`src/rtl/insn_loader.sv`:
```
// insn_loader: receives a byte-serial program image and writes it into the
// instruction memory, holding the core in reset until the load is complete.
//
// Stream format: 16-bit big-endian word count N, then N big-endian words of
// LEN_INSN/8 bytes each.
//
// Ports
//   clk        : single clock, all state changes on posedge
//   rst        : synchronous active-high reset
//   valid_i    : a byte is offered on byte_i
//   byte_i     : program stream byte
//   stall_o    : loader cannot accept a byte this cycle (state decode)
//   we_o       : instruction memory write strobe, one cycle per word
//   waddr_o    : instruction memory write address
//   wdata_o    : instruction word to write
//   core_rst_o : holds the fetch/decode/execute pipeline in reset while loading
//   done_o     : program fully written (sticky until rst)
//   err_o      : header word count exceeded memory depth (sticky until rst)
module insn_loader #(
  parameter int LEN_INSN      = 32,
  parameter int MEM_INSN_ADDR = 10
) (
  input  logic                     clk,
  input  logic                     rst,
  input  logic                     valid_i,
  input  logic [7:0]               byte_i,
  output logic                     stall_o,
  output logic                     we_o,
  output logic [MEM_INSN_ADDR-1:0] waddr_o,
  output logic [LEN_INSN-1:0]      wdata_o,
  output logic                     core_rst_o,
  output logic                     done_o,
  output logic                     err_o
);

  localparam int BYTES = LEN_INSN / 8;
  localparam int BCW   = (BYTES > 1) ? $clog2(BYTES) : 1;

  typedef enum logic [2:0] {
    S_LEN_HI,
    S_LEN_LO,
    S_DATA,
    S_DONE,
    S_ERR
  } state_t;

  state_t                   r_state;
  state_t                   w_next;
  logic [15:0]              r_n;
  logic [MEM_INSN_ADDR-1:0] r_addr;
  logic [BCW-1:0]           r_bcnt;
  logic [LEN_INSN-1:0]      r_asm;
  logic                     r_we;
  logic [MEM_INSN_ADDR-1:0] r_waddr;
  logic [LEN_INSN-1:0]      r_wdata;
  logic                     r_core_rst;
  logic                     r_done;
  logic                     r_err;

  logic                     w_accept;
  logic [15:0]              w_n_full;
  logic                     w_too_big;
  logic                     w_last_byte;
  logic                     w_last_word;
  logic [LEN_INSN-1:0]      w_word;

  assign stall_o     = (r_state == S_DONE) || (r_state == S_ERR);
  assign w_accept    = valid_i && !stall_o;
  assign w_n_full    = {r_n[15:8], byte_i};
  // Depth compared in 32 bits so that N = 2^MEM_INSN_ADDR itself stays legal.
  assign w_too_big   = {16'd0, w_n_full} > (32'd1 << MEM_INSN_ADDR);
  assign w_last_byte = (r_bcnt == BCW'(BYTES - 1));
  assign w_last_word = (32'(r_addr) == (32'(r_n) - 32'd1));
  // Shift the new byte in at the bottom; the oldest byte drops off the top.
  assign w_word      = LEN_INSN'({r_asm, byte_i});

  always_ff @(posedge clk) begin
    if (rst) r_state <= S_LEN_HI;
    else     r_state <= w_next;
  end

  always_comb begin
    w_next = r_state;
    case (r_state)
      S_LEN_HI: if (w_accept) w_next = S_LEN_LO;
      S_LEN_LO: begin
        if (w_accept) begin
          if (w_n_full == 16'd0) w_next = S_DONE;
          else if (w_too_big)    w_next = S_ERR;
          else                   w_next = S_DATA;
        end
      end
      S_DATA:   if (w_accept && w_last_byte && w_last_word) w_next = S_DONE;
      S_DONE:   w_next = S_DONE;
      S_ERR:    w_next = S_ERR;
      default:  w_next = S_LEN_HI;
    endcase
  end

  always_ff @(posedge clk) begin
    if (rst) begin
      r_n        <= '0;
      r_addr     <= '0;
      r_bcnt     <= '0;
      r_asm      <= '0;
      r_we       <= 1'b0;
      r_waddr    <= '0;
      r_wdata    <= '0;
      r_core_rst <= 1'b1;
      r_done     <= 1'b0;
      r_err      <= 1'b0;
    end else begin
      r_we       <= 1'b0;
      // Core reset releases one cycle after S_DONE is reached, i.e. after the
      // final write pulse has been presented to memory.
      r_core_rst <= (r_state != S_DONE);
      r_done     <= (r_state == S_DONE);
      // Registered from next state so err_o tracks S_ERR cycle for cycle.
      r_err      <= (w_next == S_ERR);
      case (r_state)
        S_LEN_HI: if (w_accept) r_n[15:8] <= byte_i;
        S_LEN_LO: begin
          if (w_accept) begin
            r_n[7:0] <= byte_i;
            r_addr   <= '0;
            r_bcnt   <= '0;
            r_asm    <= '0;
          end
        end
        S_DATA: begin
          if (w_accept) begin
            if (w_last_byte) begin
              r_we    <= 1'b1;
              r_waddr <= r_addr;
              r_wdata <= w_word;
              r_bcnt  <= '0;
              r_asm   <= '0;
              // Address stops at the final word so a full-depth load never wraps.
              if (!w_last_word) r_addr <= r_addr + MEM_INSN_ADDR'(1);
            end else begin
              r_asm  <= w_word;
              r_bcnt <= r_bcnt + BCW'(1);
            end
          end
        end
        default: ;
      endcase
    end
  end

  assign we_o       = r_we;
  assign waddr_o    = r_waddr;
  assign wdata_o    = r_wdata;
  assign core_rst_o = r_core_rst;
  assign done_o     = r_done;
  assign err_o      = r_err;

endmodule

```
`config.mk`:
```
export PLATFORM = ihp-sg13g2
export DESIGN_NAME = insn_loader
export DESIGN_NICKNAME = d
export VERILOG_FILES = /design/src/rtl/insn_loader.sv
export SDC_FILE = /design/constraint.sdc
export NUM_CORES = 1
export LEC_CHECK = 0
export BUFFER_PORTS_ARGS = -buffer_cell sg13g2_buf_2
export CAP_MARGIN = 15
export CORE_AREA = 22 22 166 134
export CTS_BUF_LIST = sg13g2_buf_8
export DETAILED_ROUTE_END_ITERATION = 8
export DIE_AREA = 0 0 188 156
export PLACE_DENSITY = 0.81
export SYNTH_ARGS = -nofsm -noshare
export SYNTH_HDL_FRONTEND = slang
export SYNTH_SLANG_ARGS = --single-unit
```
`constraint.sdc`:
```
create_clock -name clk -period 2.16 [get_ports clk]
set_input_delay 0.324 -clock clk [delete_from_list [all_inputs] [get_ports clk]]
set_output_delay 0.324 -clock clk [all_outputs]
set_load 0.1 [all_outputs]
```
==> qor.csv, run 1 <==
stage,metric,value,unit
critical_path,max incr delay on CP,0.27,ns
critical_path,crit path launch,r_state[1]$_SDFF_PP0_,
critical_path,CP Launch Type,register,
timing,pins over their fanout limit,1,
critical_path,Worst path slowest cell,nand2b_1,
power,switch share,0.1657,
power,total power draw,3.848,mW
global_route,first-pass GRT wire length,25.73,mm
power,Gate power share,0.058,
timing,Setup Skew,0.006111,ns
finish,# fillers,799,
placement,I/O Buffers,57,
power,PD cells,364.4,nW/um2
timing,Max Freq,538.5,MHz
status,status,"complete, but fails checks",
route,WL/cell,21.50,um
finish,share of layout cells above drive strength 1,0.1098,
global_route,initial antenna violation count,0,
finish,Layout Utilization,0.6711,
power,register share of total power,0.668,
synth,syn avg cell area,16.16,um2
critical_path,reg2reg path depth,8,
floorplanning,core area,15730,um2
synth,Ys Warns,1,
timing,Period minus WS final,1.857,ns
floorplanning,num rows,29,
clocking,H-Tree Depth,4,
critical_path,R2R setup slack,0.30,ns
critical_path,Critical Path Fanout Max,8,
synth,Yosys reg bits,100,
placement,Cells after DPL,718,
timing,Setup WS post-layout,0.3029,ns
critical_path,crit-path cells,"nor2b_1, nand2b_1, nor2_2, and2_1, buf_1, buf_1, nand2_1, a21oi_1",
route,WL Metal2,8.017,mm
critical_path,"CP delay by family, top",simple AND/OR/NAND/NOR gates,
floorplanning,Die X,188,um
floorplanning,# Taps,0,
critical_path,Setup crit end,wdata_o[29]$_SDFFE_PP0P_,
power,clock share of power,0.274,
finish,Register Area,4899,um2
timing,max-slew violations,0,
critical_path,RR Endpoint,wdata_o[29]$_SDFFE_PP0P_,
timing,fin crit share,0.8598,
placement,pre-CTS WS,0.3685,ns
timing,Worst-Margin Slew,0.3820,ns
critical_path,kind of end point of the critical path,register,
hold_path,Hold Path Class,in -> reg,
power,Sw Pwr,0.6373,mW
route,detailed-route DRC error count,0,
finish,Layout area overhead,14.80,%
finish,Final Net Count,748,
critical_path,WP depth,8,
clocking,# resized after CTS,0,
finish,Multi-input gate area,3558,um2
critical_path,CP Class,reg -> reg,
finish,diode count,0,
run,MaxCap Viol Count,0,
route,via count,4154,
timing,RSZ-0062 raised after global routing,no,
clocking,clk sink count,100,
power,maximum vdd ir drop,0.01478,V
clocking,Clock Tree Root,buf_8,
timing,Final Setup Violations,0,
clocking,Worst-Skew Late Latency,0.23,ns
clocking,Bufs on Longest Clock Path,2,
route,Metal4 WL,583,um
floorplanning,die area,29330,um2
power,Int Pwr,3.210,mW
synth,"Top FF cell, synth",dfrbpq_1,
floorplanning,initial core utilization,0.5846,
synth,library cells used by synthesis,36,
route,Final ANT Viol Nets,0,
critical_path,"Arr. time, crit path",1.95,ns
critical_path,critical path's most frequent cell,buf_1,
critical_path,r2r startpoint,r_state[1]$_SDFF_PP0_,
floorplanning,Die Span Y,156,um
clocking,CTS tree,done,
synth,synthesized cell area,9197,um2
global_route,pin count of the biggest net entering global routing,17,
clocking,clock slew seen by the registers of the worst setup and hold paths,0.03,ns
route,top sig layer,Metal5,
clocking,hold_buf cts,0,
global_route,total grt overflow,0,
timing,Hold Fails Final Rpt,0,
global_route,Tot GR Track Use,0.07459,
status,failing checks,fanout limit,
route,Metal3 WL post-DR,7.423,mm
route,Starting DRT DRC Count,228,
route,vias per cell,5.561,
floorplanning,IO Pins,58,
global_route,vias in the first global route,4306,
critical_path,Worst Path Buf+Inv,2,
clocking,postcts setup bufs,0,
placement,Final Wtd Congestion,0.5293,
timing,Slew HR,0.8476,
timing,accumulated negative setup slack,0,ns
synth,sequential share of the synthesized area,0.5326,
critical_path,CP required,2.25,ns
route,1st-pass router iterations,5,
synth,post-synthesis cell count,569,
finish,Non-Filler Instances,747,
route,total routed wirelength,16.06,mm
clocking,TritonCTS Buffers,17,
power,Pleak,364.5,nW
placement,DPL Wire Length,12.46,mm
[layout make-up]
class,instances,area share
sequential,100,0.4640
multi-input combinational,405,0.3370
timing repair buffer,101,0.07991
tie,100,0.06874
clock buffer,17,0.03798
clock inverter,12,0.006187
inverter,12,0.006187
[cell usage in the layout (no fill, tap or decap), types with 2 or more instances in the layout]
master and instances:
xnor2_1 3, tiehi 100, and3_1 5, buf_8 17
mux2_1 5, nand3_1 12, xor2_1 3, nand2_1 179
and2_1 6, buf_2 57, a221oi_1 3, inv_1 24
nand3b_1 3, buf_1 43, nand4_1 12, a21o_1 3
nor3_1 8, nor2_1 15, nand2b_1 11, nor4_1 6
a21oi_1 98, or3_1 2, dfrbpq_1 100, or4_1 3
o21ai_1 12, nor2b_1 8
[cells in the mapped netlist, drive strengths merged, types with 8 or more instances]
cell type | instances | share of area
a21oi | 99 | 0.098
buf | 51 | 0.073
dfrbpq | 100 | 0.53
inv | 12 | 0.0071
nand2 | 179 | 0.14
nand2b | 12 | 0.012
nand3 | 12 | 0.012
nand4 | 12 | 0.014
nor2 | 16 | 0.013
nor2b | 8 | 0.0079
nor3 | 8 | 0.0079
o21ai | 12 | 0.012
[sequential cells by signal, summed over array words and instances, names as in the netlist]
signal,count
waddr_o,10
r_addr,10
wdata_o,32
r_asm,24
r_bcnt,2
we_o,1
core_rst_o,1
r_n,16
done_o,1
r_state,3
[logic make-up after synthesis]
logic type / Yosys count / share of synthesized area
and+or+nand+nor: 277 / 0.2486
buffers and inverters: 63 / 0.07970
muxes: 5 / 0.009864
AOI/OAI and AO/OA: 117 / 0.1190
DFF: 100 / 0.5326
other: 1 / 0.0007891
xor gates and xnor gates: 6 / 0.009469
[layer usage]
layer | track usage | vias to the layer above
Metal5 | 0 | -
Metal4 | 0 | 3
Metal3 | 0.1226 | 90
Metal2 | 0.1836 | 1857
Metal1 | - | 2204
[power by group through the flow]
stage | clock network, mW | logic, mW | registers (mW)
after floorplan | 0 | 0.182 | 2.59
after global placement | 0 | 0.213 | 2.59
after detailed placement | 0 | 0.218 | 2.60
after CTS | 1.08 | 0.219 | 2.57
after global routing | 1.15 | 0.248 | 2.57
final | 1.05 | 0.223 | 2.57
[worst min-delay path by stage]
stage                                 from                       end  cells after the start
floorplan           r_bcnt[1]$_SDFFE_PP0P_    r_bcnt[1]$_SDFFE_PP0P_                      2
global placement    r_bcnt[1]$_SDFFE_PP0P_    r_bcnt[1]$_SDFFE_PP0P_                      2
detailed placement  r_bcnt[1]$_SDFFE_PP0P_    r_bcnt[1]$_SDFFE_PP0P_                      2
CTS                                    rst  wdata_o[18]$_SDFFE_PP0P_                      2
global route                           rst  wdata_o[18]$_SDFFE_PP0P_                      2
finish                                 rst  wdata_o[18]$_SDFFE_PP0P_                      2
[metrics by stage]
step / instance area [um2] / hold WS, ns
detailed placement: 10090 / 0.2774
floorplan: 9916 / 0.2606
CTS: 10560 / 0.2399
global placement: 10090 / 0.2723
finish: 10560 / 0.2432
global route: 10560 / 0.2324
(Power assumes the default switching activity.)
==> run 2: changes to the inputs <==
--- a/config.mk
+++ b/config.mk
@@ -13,4 +13,5 @@
 export DIE_AREA = 0 0 188 156
 export PLACE_DENSITY = 0.81
+export REMOVE_ABC_BUFFERS = 1
 export SYNTH_ARGS = -nofsm -noshare
 export SYNTH_HDL_FRONTEND = slang
==> constraint.sdc (replaced) <==
create_clock -name clk -period 2.16 [get_ports clk]
set_input_delay 0.648 -clock clk [delete_from_list [all_inputs] [get_ports clk]]
set_output_delay 0.648 -clock clk [all_outputs]
set_load 0.1 [all_outputs]
==> qor.csv, run 2 (same netlist as run 1, synthesis figures left out) <==
stage,metric,value,unit,change
route,vias per cell,5.652,,was 5.561
status,failing checks,fanout limit,,unchanged
timing,Setup WS post-layout,0.2520,ns,was 0.3029 ns
timing,Setup Skew,0.004372,ns,was 0.006111 ns
global_route,Metal4 Use GR,0,,unchanged
finish,Largest register FFs,32,,unchanged
critical_path,Critical Path Fanout Max,8,,unchanged
run,MaxCap Viol Count,0,,unchanged
clocking,Bufs on Longest Clock Path,2,,unchanged
finish,"most common cell after layout, fill and taps aside",nand2_1,,unchanged
critical_path,r2r startpoint,r_n[0]$_SDFFE_PP0P_,,was r_state[1]$_SDFF_PP0_
placement,Cells after DPL,726,,was 718
critical_path,"CP delay by family, top",simple AND/OR/NAND/NOR gates,,unchanged
critical_path,reg2reg path depth,9,,was 8
timing,Final Setup Violations,0,,unchanged
critical_path,CP required,2.27,ns,was 2.25 ns
hold_path,hold depth,2,,unchanged
critical_path,R2R setup slack,0.25,ns,was 0.30 ns
timing,RSZ-0062 raised after global routing,no,,unchanged
timing,Hold Fails Final Rpt,0,,unchanged
clocking,Clock Tree Root,buf_8,,unchanged
finish,Non-Filler Instances,755,,was 747
global_route,Tot GR Track Use,0.07720,,was 0.07459
power,Pleak,360.7,nW,was 364.5 nW
floorplanning,# Taps,0,,unchanged
floorplanning,num rows,29,,unchanged
placement,Final Wtd Congestion,0.5192,,was 0.5293
route,detailed-route DRC error count,0,,unchanged
route,WL/cell,22.18,um,was 21.50 um
route,Starting DRT DRC Count,231,,was 228
floorplanning,IO Pins,58,,unchanged
clocking,clk sink count,100,,unchanged
hold_path,hold_sp,wdata_o[27]$_SDFFE_PP0P_,,was rst
critical_path,crit-path cells,"nor4_2, a221oi_1, or3_1, a221oi_1, or4_1, buf_1, nand2b_1, nor4_1, nand3b_1",,"was nor2b_1, nand2b_1, nor2_2, and2_1, buf_1, buf_1, nand2_1, a21oi_1"
clocking,clock slew seen by the registers of the worst setup and hold paths,0.03,ns,about the same
timing,Max Freq,524.1,MHz,was 538.5 MHz
floorplanning,core area,15730,um2,unchanged
timing,max-slew violations,0,,unchanged
critical_path,critical path's most frequent cell,a221oi_1,,was buf_1
timing,Slew HR,0.8425,,was 0.8476
floorplanning,Die Span Y,156,um,unchanged
critical_path,max incr delay on CP,0.26,ns,was 0.27 ns
clocking,postcts setup bufs,0,,unchanged
timing,Worst-Margin Slew,0.3948,ns,was 0.3820 ns
power,maximum vdd ir drop,0.004683,V,was 0.01478 V
finish,"commonest cells after routing, fill and taps aside","nand2_1, dfrbpq_1, tiehi",,unchanged
placement,pre-CTS WS,0.2914,ns,was 0.3685 ns
critical_path,"Arr. time, crit path",2.01,ns,was 1.95 ns
clocking,CTS tree,done,,unchanged
placement,I/O Buffers,57,,unchanged
finish,Layout area overhead,15.45,%,was 14.80%
global_route,first-pass GRT wire length,26.42,mm,was 25.73 mm
critical_path,Worst Path Buf+Inv,1,,was 2
critical_path,Worst path slowest cell,nor4_2,,was nand2b_1
floorplanning,Die X,188,um,unchanged
global_route,vias in the first global route,4176,,"was 4,306"
timing,pins over their fanout limit,1,,unchanged
status,status,"complete, but fails checks",,unchanged
hold_path,Hold Path Class,reg -> reg,,was in -> reg
critical_path,RR Endpoint,r_addr[8]$_SDFFE_PP0P_,,was wdata_o[29]$_SDFFE_PP0P_
route,Final ANT Viol Nets,0,,unchanged
placement,DPL Wire Length,13.16,mm,was 12.46 mm
clocking,H-Tree Depth,4,,unchanged
clocking,# resized after CTS,0,,unchanged
finish,diode count,0,,unchanged
power,PD cells,363.6,nW/um2,was 364.4 nW/um2
timing,Period minus WS final,1.908,ns,was 1.857 ns
route,1st-pass router iterations,4,,was 5
timing,fin crit share,0.8833,,was 0.8598
finish,share of layout cells above drive strength 1,0.1099,,was 0.1098
global_route,Metal2 GRT Util,0.1972,,was 0.1836
floorplanning,initial core utilization,0.5846,,unchanged
floorplanning,die area,29330,um2,unchanged
critical_path,CP Class,reg -> reg,,unchanged
route,total routed wirelength,16.75,mm,was 16.06 mm
clocking,hold_buf cts,0,,unchanged
global_route,pin count of the biggest net entering global routing,17,,unchanged
clocking,Worst-Skew Late Latency,0.23,ns,about the same
global_route,busiest layer in global routing,Metal2,,unchanged
global_route,total grt overflow,0,,unchanged
global_route,grt Metal3 use,0.1216,,was 0.1226
route,via count,4267,,"was 4,154"
finish,Layout Utilization,0.6749,,was 0.6711
global_route,initial antenna violation count,0,,unchanged
hold_path,hold endpoint,wdata_o[27]$_SDFFE_PP0P_,,was wdata_o[18]$_SDFFE_PP0P_
clocking,TritonCTS Buffers,17,,unchanged
critical_path,kind of end point of the critical path,register,,unchanged
critical_path,CP Launch Type,register,,unchanged
finish,Final Net Count,756,,was 748
==> run 2: changes by cell type in the layout (fill, tap and decap cells not counted) <==
cell | previous run | this run
buf_2 | 57 | 58
buf_1 | 43 | 50
==> run 2: per-stage QoR <==
stage | instance area, um2 | power [mW] | hold WS, ns | TNS (ns)
2_1_floorplan | 9248 | 2.732 | 0.2606 | -19.29
3_3_place_gp | 10150 | 2.810 | 0.2737 | 0
5_1_grt | 10620 | 3.971 | 0.3130 | 0
3_5_place_dp | 10150 | 2.822 | 0.2875 | 0
4_1_cts | 10620 | 3.869 | 0.2953 | 0
6_report | 10620 | 3.861 | 0.2943 | 0
==> run 2: final cells by class <==
type	instances	area [um2]
Multi-Input combinational cell	405	3558
Tie cell	100	725.8
Clock buffer	17	401.0
Timing Repair Buffer	109	903.6
Inverter	12	65.32
Sequential cell	100	4899
Clock inverter	12	65.32
Fill cell	801	5115
==> run 2: where the power goes <==
group	internal, mW	total, mW	switching, mW
combinational	0.0740	0.234	0.160
clock	0.591	1.06	0.465
sequential	2.55	2.57	0.0241
==> run 2: worst max path at each step <==
stage	from	to	slack, ns	cells past startpoint
floorplan	valid_i	r_state[0]$_SDFF_PP0_	-0.55	5
global placement	r_n[0]$_SDFFE_PP0P_	r_addr[8]$_SDFFE_PP0P_	0.35	9
detailed placement	r_n[0]$_SDFFE_PP0P_	r_addr[8]$_SDFFE_PP0P_	0.29	9
CTS	r_n[0]$_SDFFE_PP0P_	r_addr[8]$_SDFFE_PP0P_	0.28	9
global route	r_n[0]$_SDFFE_PP0P_	r_addr[8]$_SDFFE_PP0P_	0.10	9
finish	r_n[0]$_SDFFE_PP0P_	r_addr[8]$_SDFFE_PP0P_	0.25	9
==> run 2: worst register-to-register path, stage by stage (launching register included) <==
cell and delay, ns:
dfrbpq_1 0.24, nor4_2 0.26, a221oi_1 0.14, or3_1 0.17, a221oi_1 0.16, or4_1 0.22, buf_1 0.20, nand2b_1 0.15
nor4_1 0.13, nand3b_1 0.10
==> run 2: per-layer routing <==
metal,wire length (um),part of all wire,up-vias
Metal4,625,0.037,4
Metal1,-,-,2231
Metal3,7457,0.45,145
Metal5,19,0.0011,-
Metal2,8644,0.52,1887
==> run 3: changes to the inputs <==
Settings changed: CELL_PAD_IN_SITES_DETAIL_PLACEMENT from default to 1, CELL_PAD_IN_SITES_GLOBAL_PLACEMENT from default to 2, CORE_AREA 22 22 166 134 to 22 22 199 158, DIE_AREA 0 0 188 156 to 0 0 221 180, PLACE_DENSITY 0.81 to 0.8.
==> qor.csv, run 3 (same netlist as run 1, synthesis figures left out) <==
stage,metric,value,unit,change
finish,"commonest cells after routing, fill and taps aside","nand2_1, dfrbpq_1, tiehi",,unchanged
placement,I/O Buffers,57,,unchanged
critical_path,Worst path slowest cell,nor4_2,,unchanged
clocking,Bufs on Longest Clock Path,2,,unchanged
timing,accumulated negative setup slack,0,ns,unchanged
hold_path,hold endpoint,r_bcnt[1]$_SDFFE_PP0P_,,was wdata_o[27]$_SDFFE_PP0P_
critical_path,Critical Path Fanout Max,8,,unchanged
global_route,initial antenna violation count,0,,unchanged
floorplanning,core area,23370,um2,"was 15,730 um2"
power,maximum vdd ir drop,0.003794,V,was 0.004683 V
timing,Setup Skew,0.006742,ns,was 0.004372 ns
floorplanning,Die Span Y,180,um,was 156 um
floorplanning,num rows,35,,was 29
critical_path,crit-path cells,"nor4_2, a221oi_1, or3_1, a221oi_1, or4_1, buf_1, nand2b_1, nor4_1, nand3b_1",,unchanged
status,failing checks,fanout limit,,unchanged
clocking,Worst-Skew Late Latency,0.24,ns,was 0.23 ns
route,Final ANT Viol Nets,0,,unchanged
clocking,H-Tree Depth,4,,unchanged
floorplanning,# Taps,0,,unchanged
critical_path,reg2reg path depth,9,,unchanged
route,total routed wirelength,19.69,mm,was 16.75 mm
timing,fin crit share,0.8357,,was 0.8833
power,Pleak,761.7,nW,was 360.7 nW
critical_path,Worst Path Buf+Inv,1,,unchanged
placement,"Cell Area, Placed",10170,um2,"was 10,150 um2"
finish,# fillers,1676,,was 801
global_route,vias in the first global route,4631,,"was 4,176"
finish,Final Net Count,758,,was 756
critical_path,max incr delay on CP,0.26,ns,about the same
critical_path,"Arr. time, crit path",1.92,ns,was 2.01 ns
placement,DPL Wire Length,15.22,mm,was 13.16 mm
placement,Final Wtd Congestion,0.5038,,was 0.5192
critical_path,"CP delay by family, top",simple AND/OR/NAND/NOR gates,,unchanged
finish,"most common cell after layout, fill and taps aside",nand2_1,,unchanged
floorplanning,Die X,221,um,was 188 um
finish,Layout area overhead,15.62,%,was 15.45%
global_route,first-pass GRT wire length,31.42,mm,was 26.42 mm
floorplanning,die area,39780,um2,"was 29,330 um2"
route,WL/cell,26.01,um,was 22.18 um
global_route,Tot GR Track Use,0.06857,,was 0.07720
timing,RSZ-0062 raised after global routing,no,,unchanged
global_route,total grt overflow,0,,unchanged
power,total power draw,3.893,mW,was 3.861 mW
finish,Largest register FFs,32,,unchanged
timing,pins over their fanout limit,1,,unchanged
route,vias per cell,5.530,,was 5.652
finish,share of layout cells above drive strength 1,0.1110,,was 0.1099
critical_path,R2R setup slack,0.35,ns,was 0.25 ns
finish,post-route cell area,10630,um2,"was 10,620 um2"
critical_path,kind of end point of the critical path,register,,unchanged
timing,Hold Fails Final Rpt,0,,unchanged
finish,diode count,0,,unchanged
route,detailed-route DRC error count,0,,unchanged
run,MaxCap Viol Count,0,,unchanged
critical_path,r2r startpoint,r_n[0]$_SDFFE_PP0P_,,unchanged
timing,Slew HR,0.8254,,was 0.8425
status,status,"complete, but fails checks",,unchanged
critical_path,CP required,2.27,ns,about the same
clocking,clock slew seen by the registers of the worst setup and hold paths,0.03,ns,about the same
clocking,hold_buf cts,0,,unchanged
timing,Period minus WS final,1.805,ns,was 1.908 ns
critical_path,critical path's most frequent cell,a221oi_1,,unchanged
critical_path,RR Endpoint,r_addr[8]$_SDFFE_PP0P_,,unchanged
critical_path,CP Class,reg -> reg,,unchanged
timing,Max Freq,554.0,MHz,was 524.1 MHz
floorplanning,initial core utilization,0.3936,,was 0.5846
clocking,Clock Tree Root,buf_8,,unchanged
timing,Worst-Margin Slew,0.4378,ns,was 0.3948 ns
timing,max-slew violations,0,,unchanged
route,1st-pass router iterations,4,,unchanged
finish,Layout Utilization,0.4550,,was 0.6749
critical_path,CP Launch Type,register,,unchanged
timing,Final Setup Violations,0,,unchanged
clocking,TritonCTS Buffers,17,,unchanged
clocking,CTS tree,done,,unchanged
hold_path,hold depth,2,,unchanged
route,via count,4186,,"was 4,267"
hold_path,hold_sp,r_bcnt[1]$_SDFFE_PP0P_,,was wdata_o[27]$_SDFFE_PP0P_
clocking,clk sink count,100,,unchanged
power,PD cells,366.1,nW/um2,was 363.6 nW/um2
route,Starting DRT DRC Count,231,,unchanged
hold_path,Hold Path Class,reg -> reg,,unchanged
clocking,postcts setup bufs,0,,unchanged
floorplanning,IO Pins,58,,unchanged
global_route,pin count of the biggest net entering global routing,17,,unchanged
clocking,# resized after CTS,0,,unchanged
==> run 3: per-layer routing <==
layer   GRT usage  up-vias  wire length, um
Metal4  0.0007640        0              213
Metal2     0.1630     1896            10390
Metal5          0        -                0
Metal1          -     2236                -
Metal3     0.1152       54             9084
==> run 3: power breakdown <==
| group | internal [mW] | switching, mW |
|---|---|---|
| logic | 0.0752 | 0.167 |
| registers | 2.55 | 0.0233 |
| clock network | 0.591 | 0.489 |
==> run 3: stage by stage <==
| step | cells | setup slack [ns] | hold WS [ns] |
|---|---|---|---|
| after global routing | 757 | 0.1340 | 0.3012 |
| after CTS | 757 | 0.3527 | 0.2861 |
| after global placement | 728 | 0.4595 | 0.2741 |
| after detailed placement | 728 | 0.3707 | 0.2778 |
| after floorplan | 617 | -0.5489 | 0.2606 |
| final | 757 | 0.3549 | 0.2845 |
==> run 3: cell type report <==
cell class	count	area, um2	share of cell area
clock buffer	17	401.0	0.03771
inverter	12	65.32	0.006142
multi-input combinational	405	3558	0.3346
clock inverter	12	65.32	0.006142
timing repair buffer	111	919.9	0.08650
sequential	100	4899	0.4607
tie	100	725.8	0.06825
==> run 3: how the worst max path moves through the flow <==
stage,start,to,slack (ns),cells past startpoint
detailed placement,r_n[0]$_SDFFE_PP0P_,r_addr[8]$_SDFFE_PP0P_,0.37,9
floorplan,valid_i,r_state[0]$_SDFF_PP0_,-0.55,5
CTS,r_n[0]$_SDFFE_PP0P_,r_addr[8]$_SDFFE_PP0P_,0.35,9
finish,r_n[0]$_SDFFE_PP0P_,r_addr[8]$_SDFFE_PP0P_,0.35,9
global placement,byte_i[0],r_state[0]$_SDFF_PP0_,0.46,8
global route,r_n[0]$_SDFFE_PP0P_,r_addr[8]$_SDFFE_PP0P_,0.13,9
==> run 3: tightest hold or removal path, stage by stage (launching register included) <==
cell,delay (ns)
dfrbpq_1,0.17
a21oi_1,0.05
nor2_1,0.03
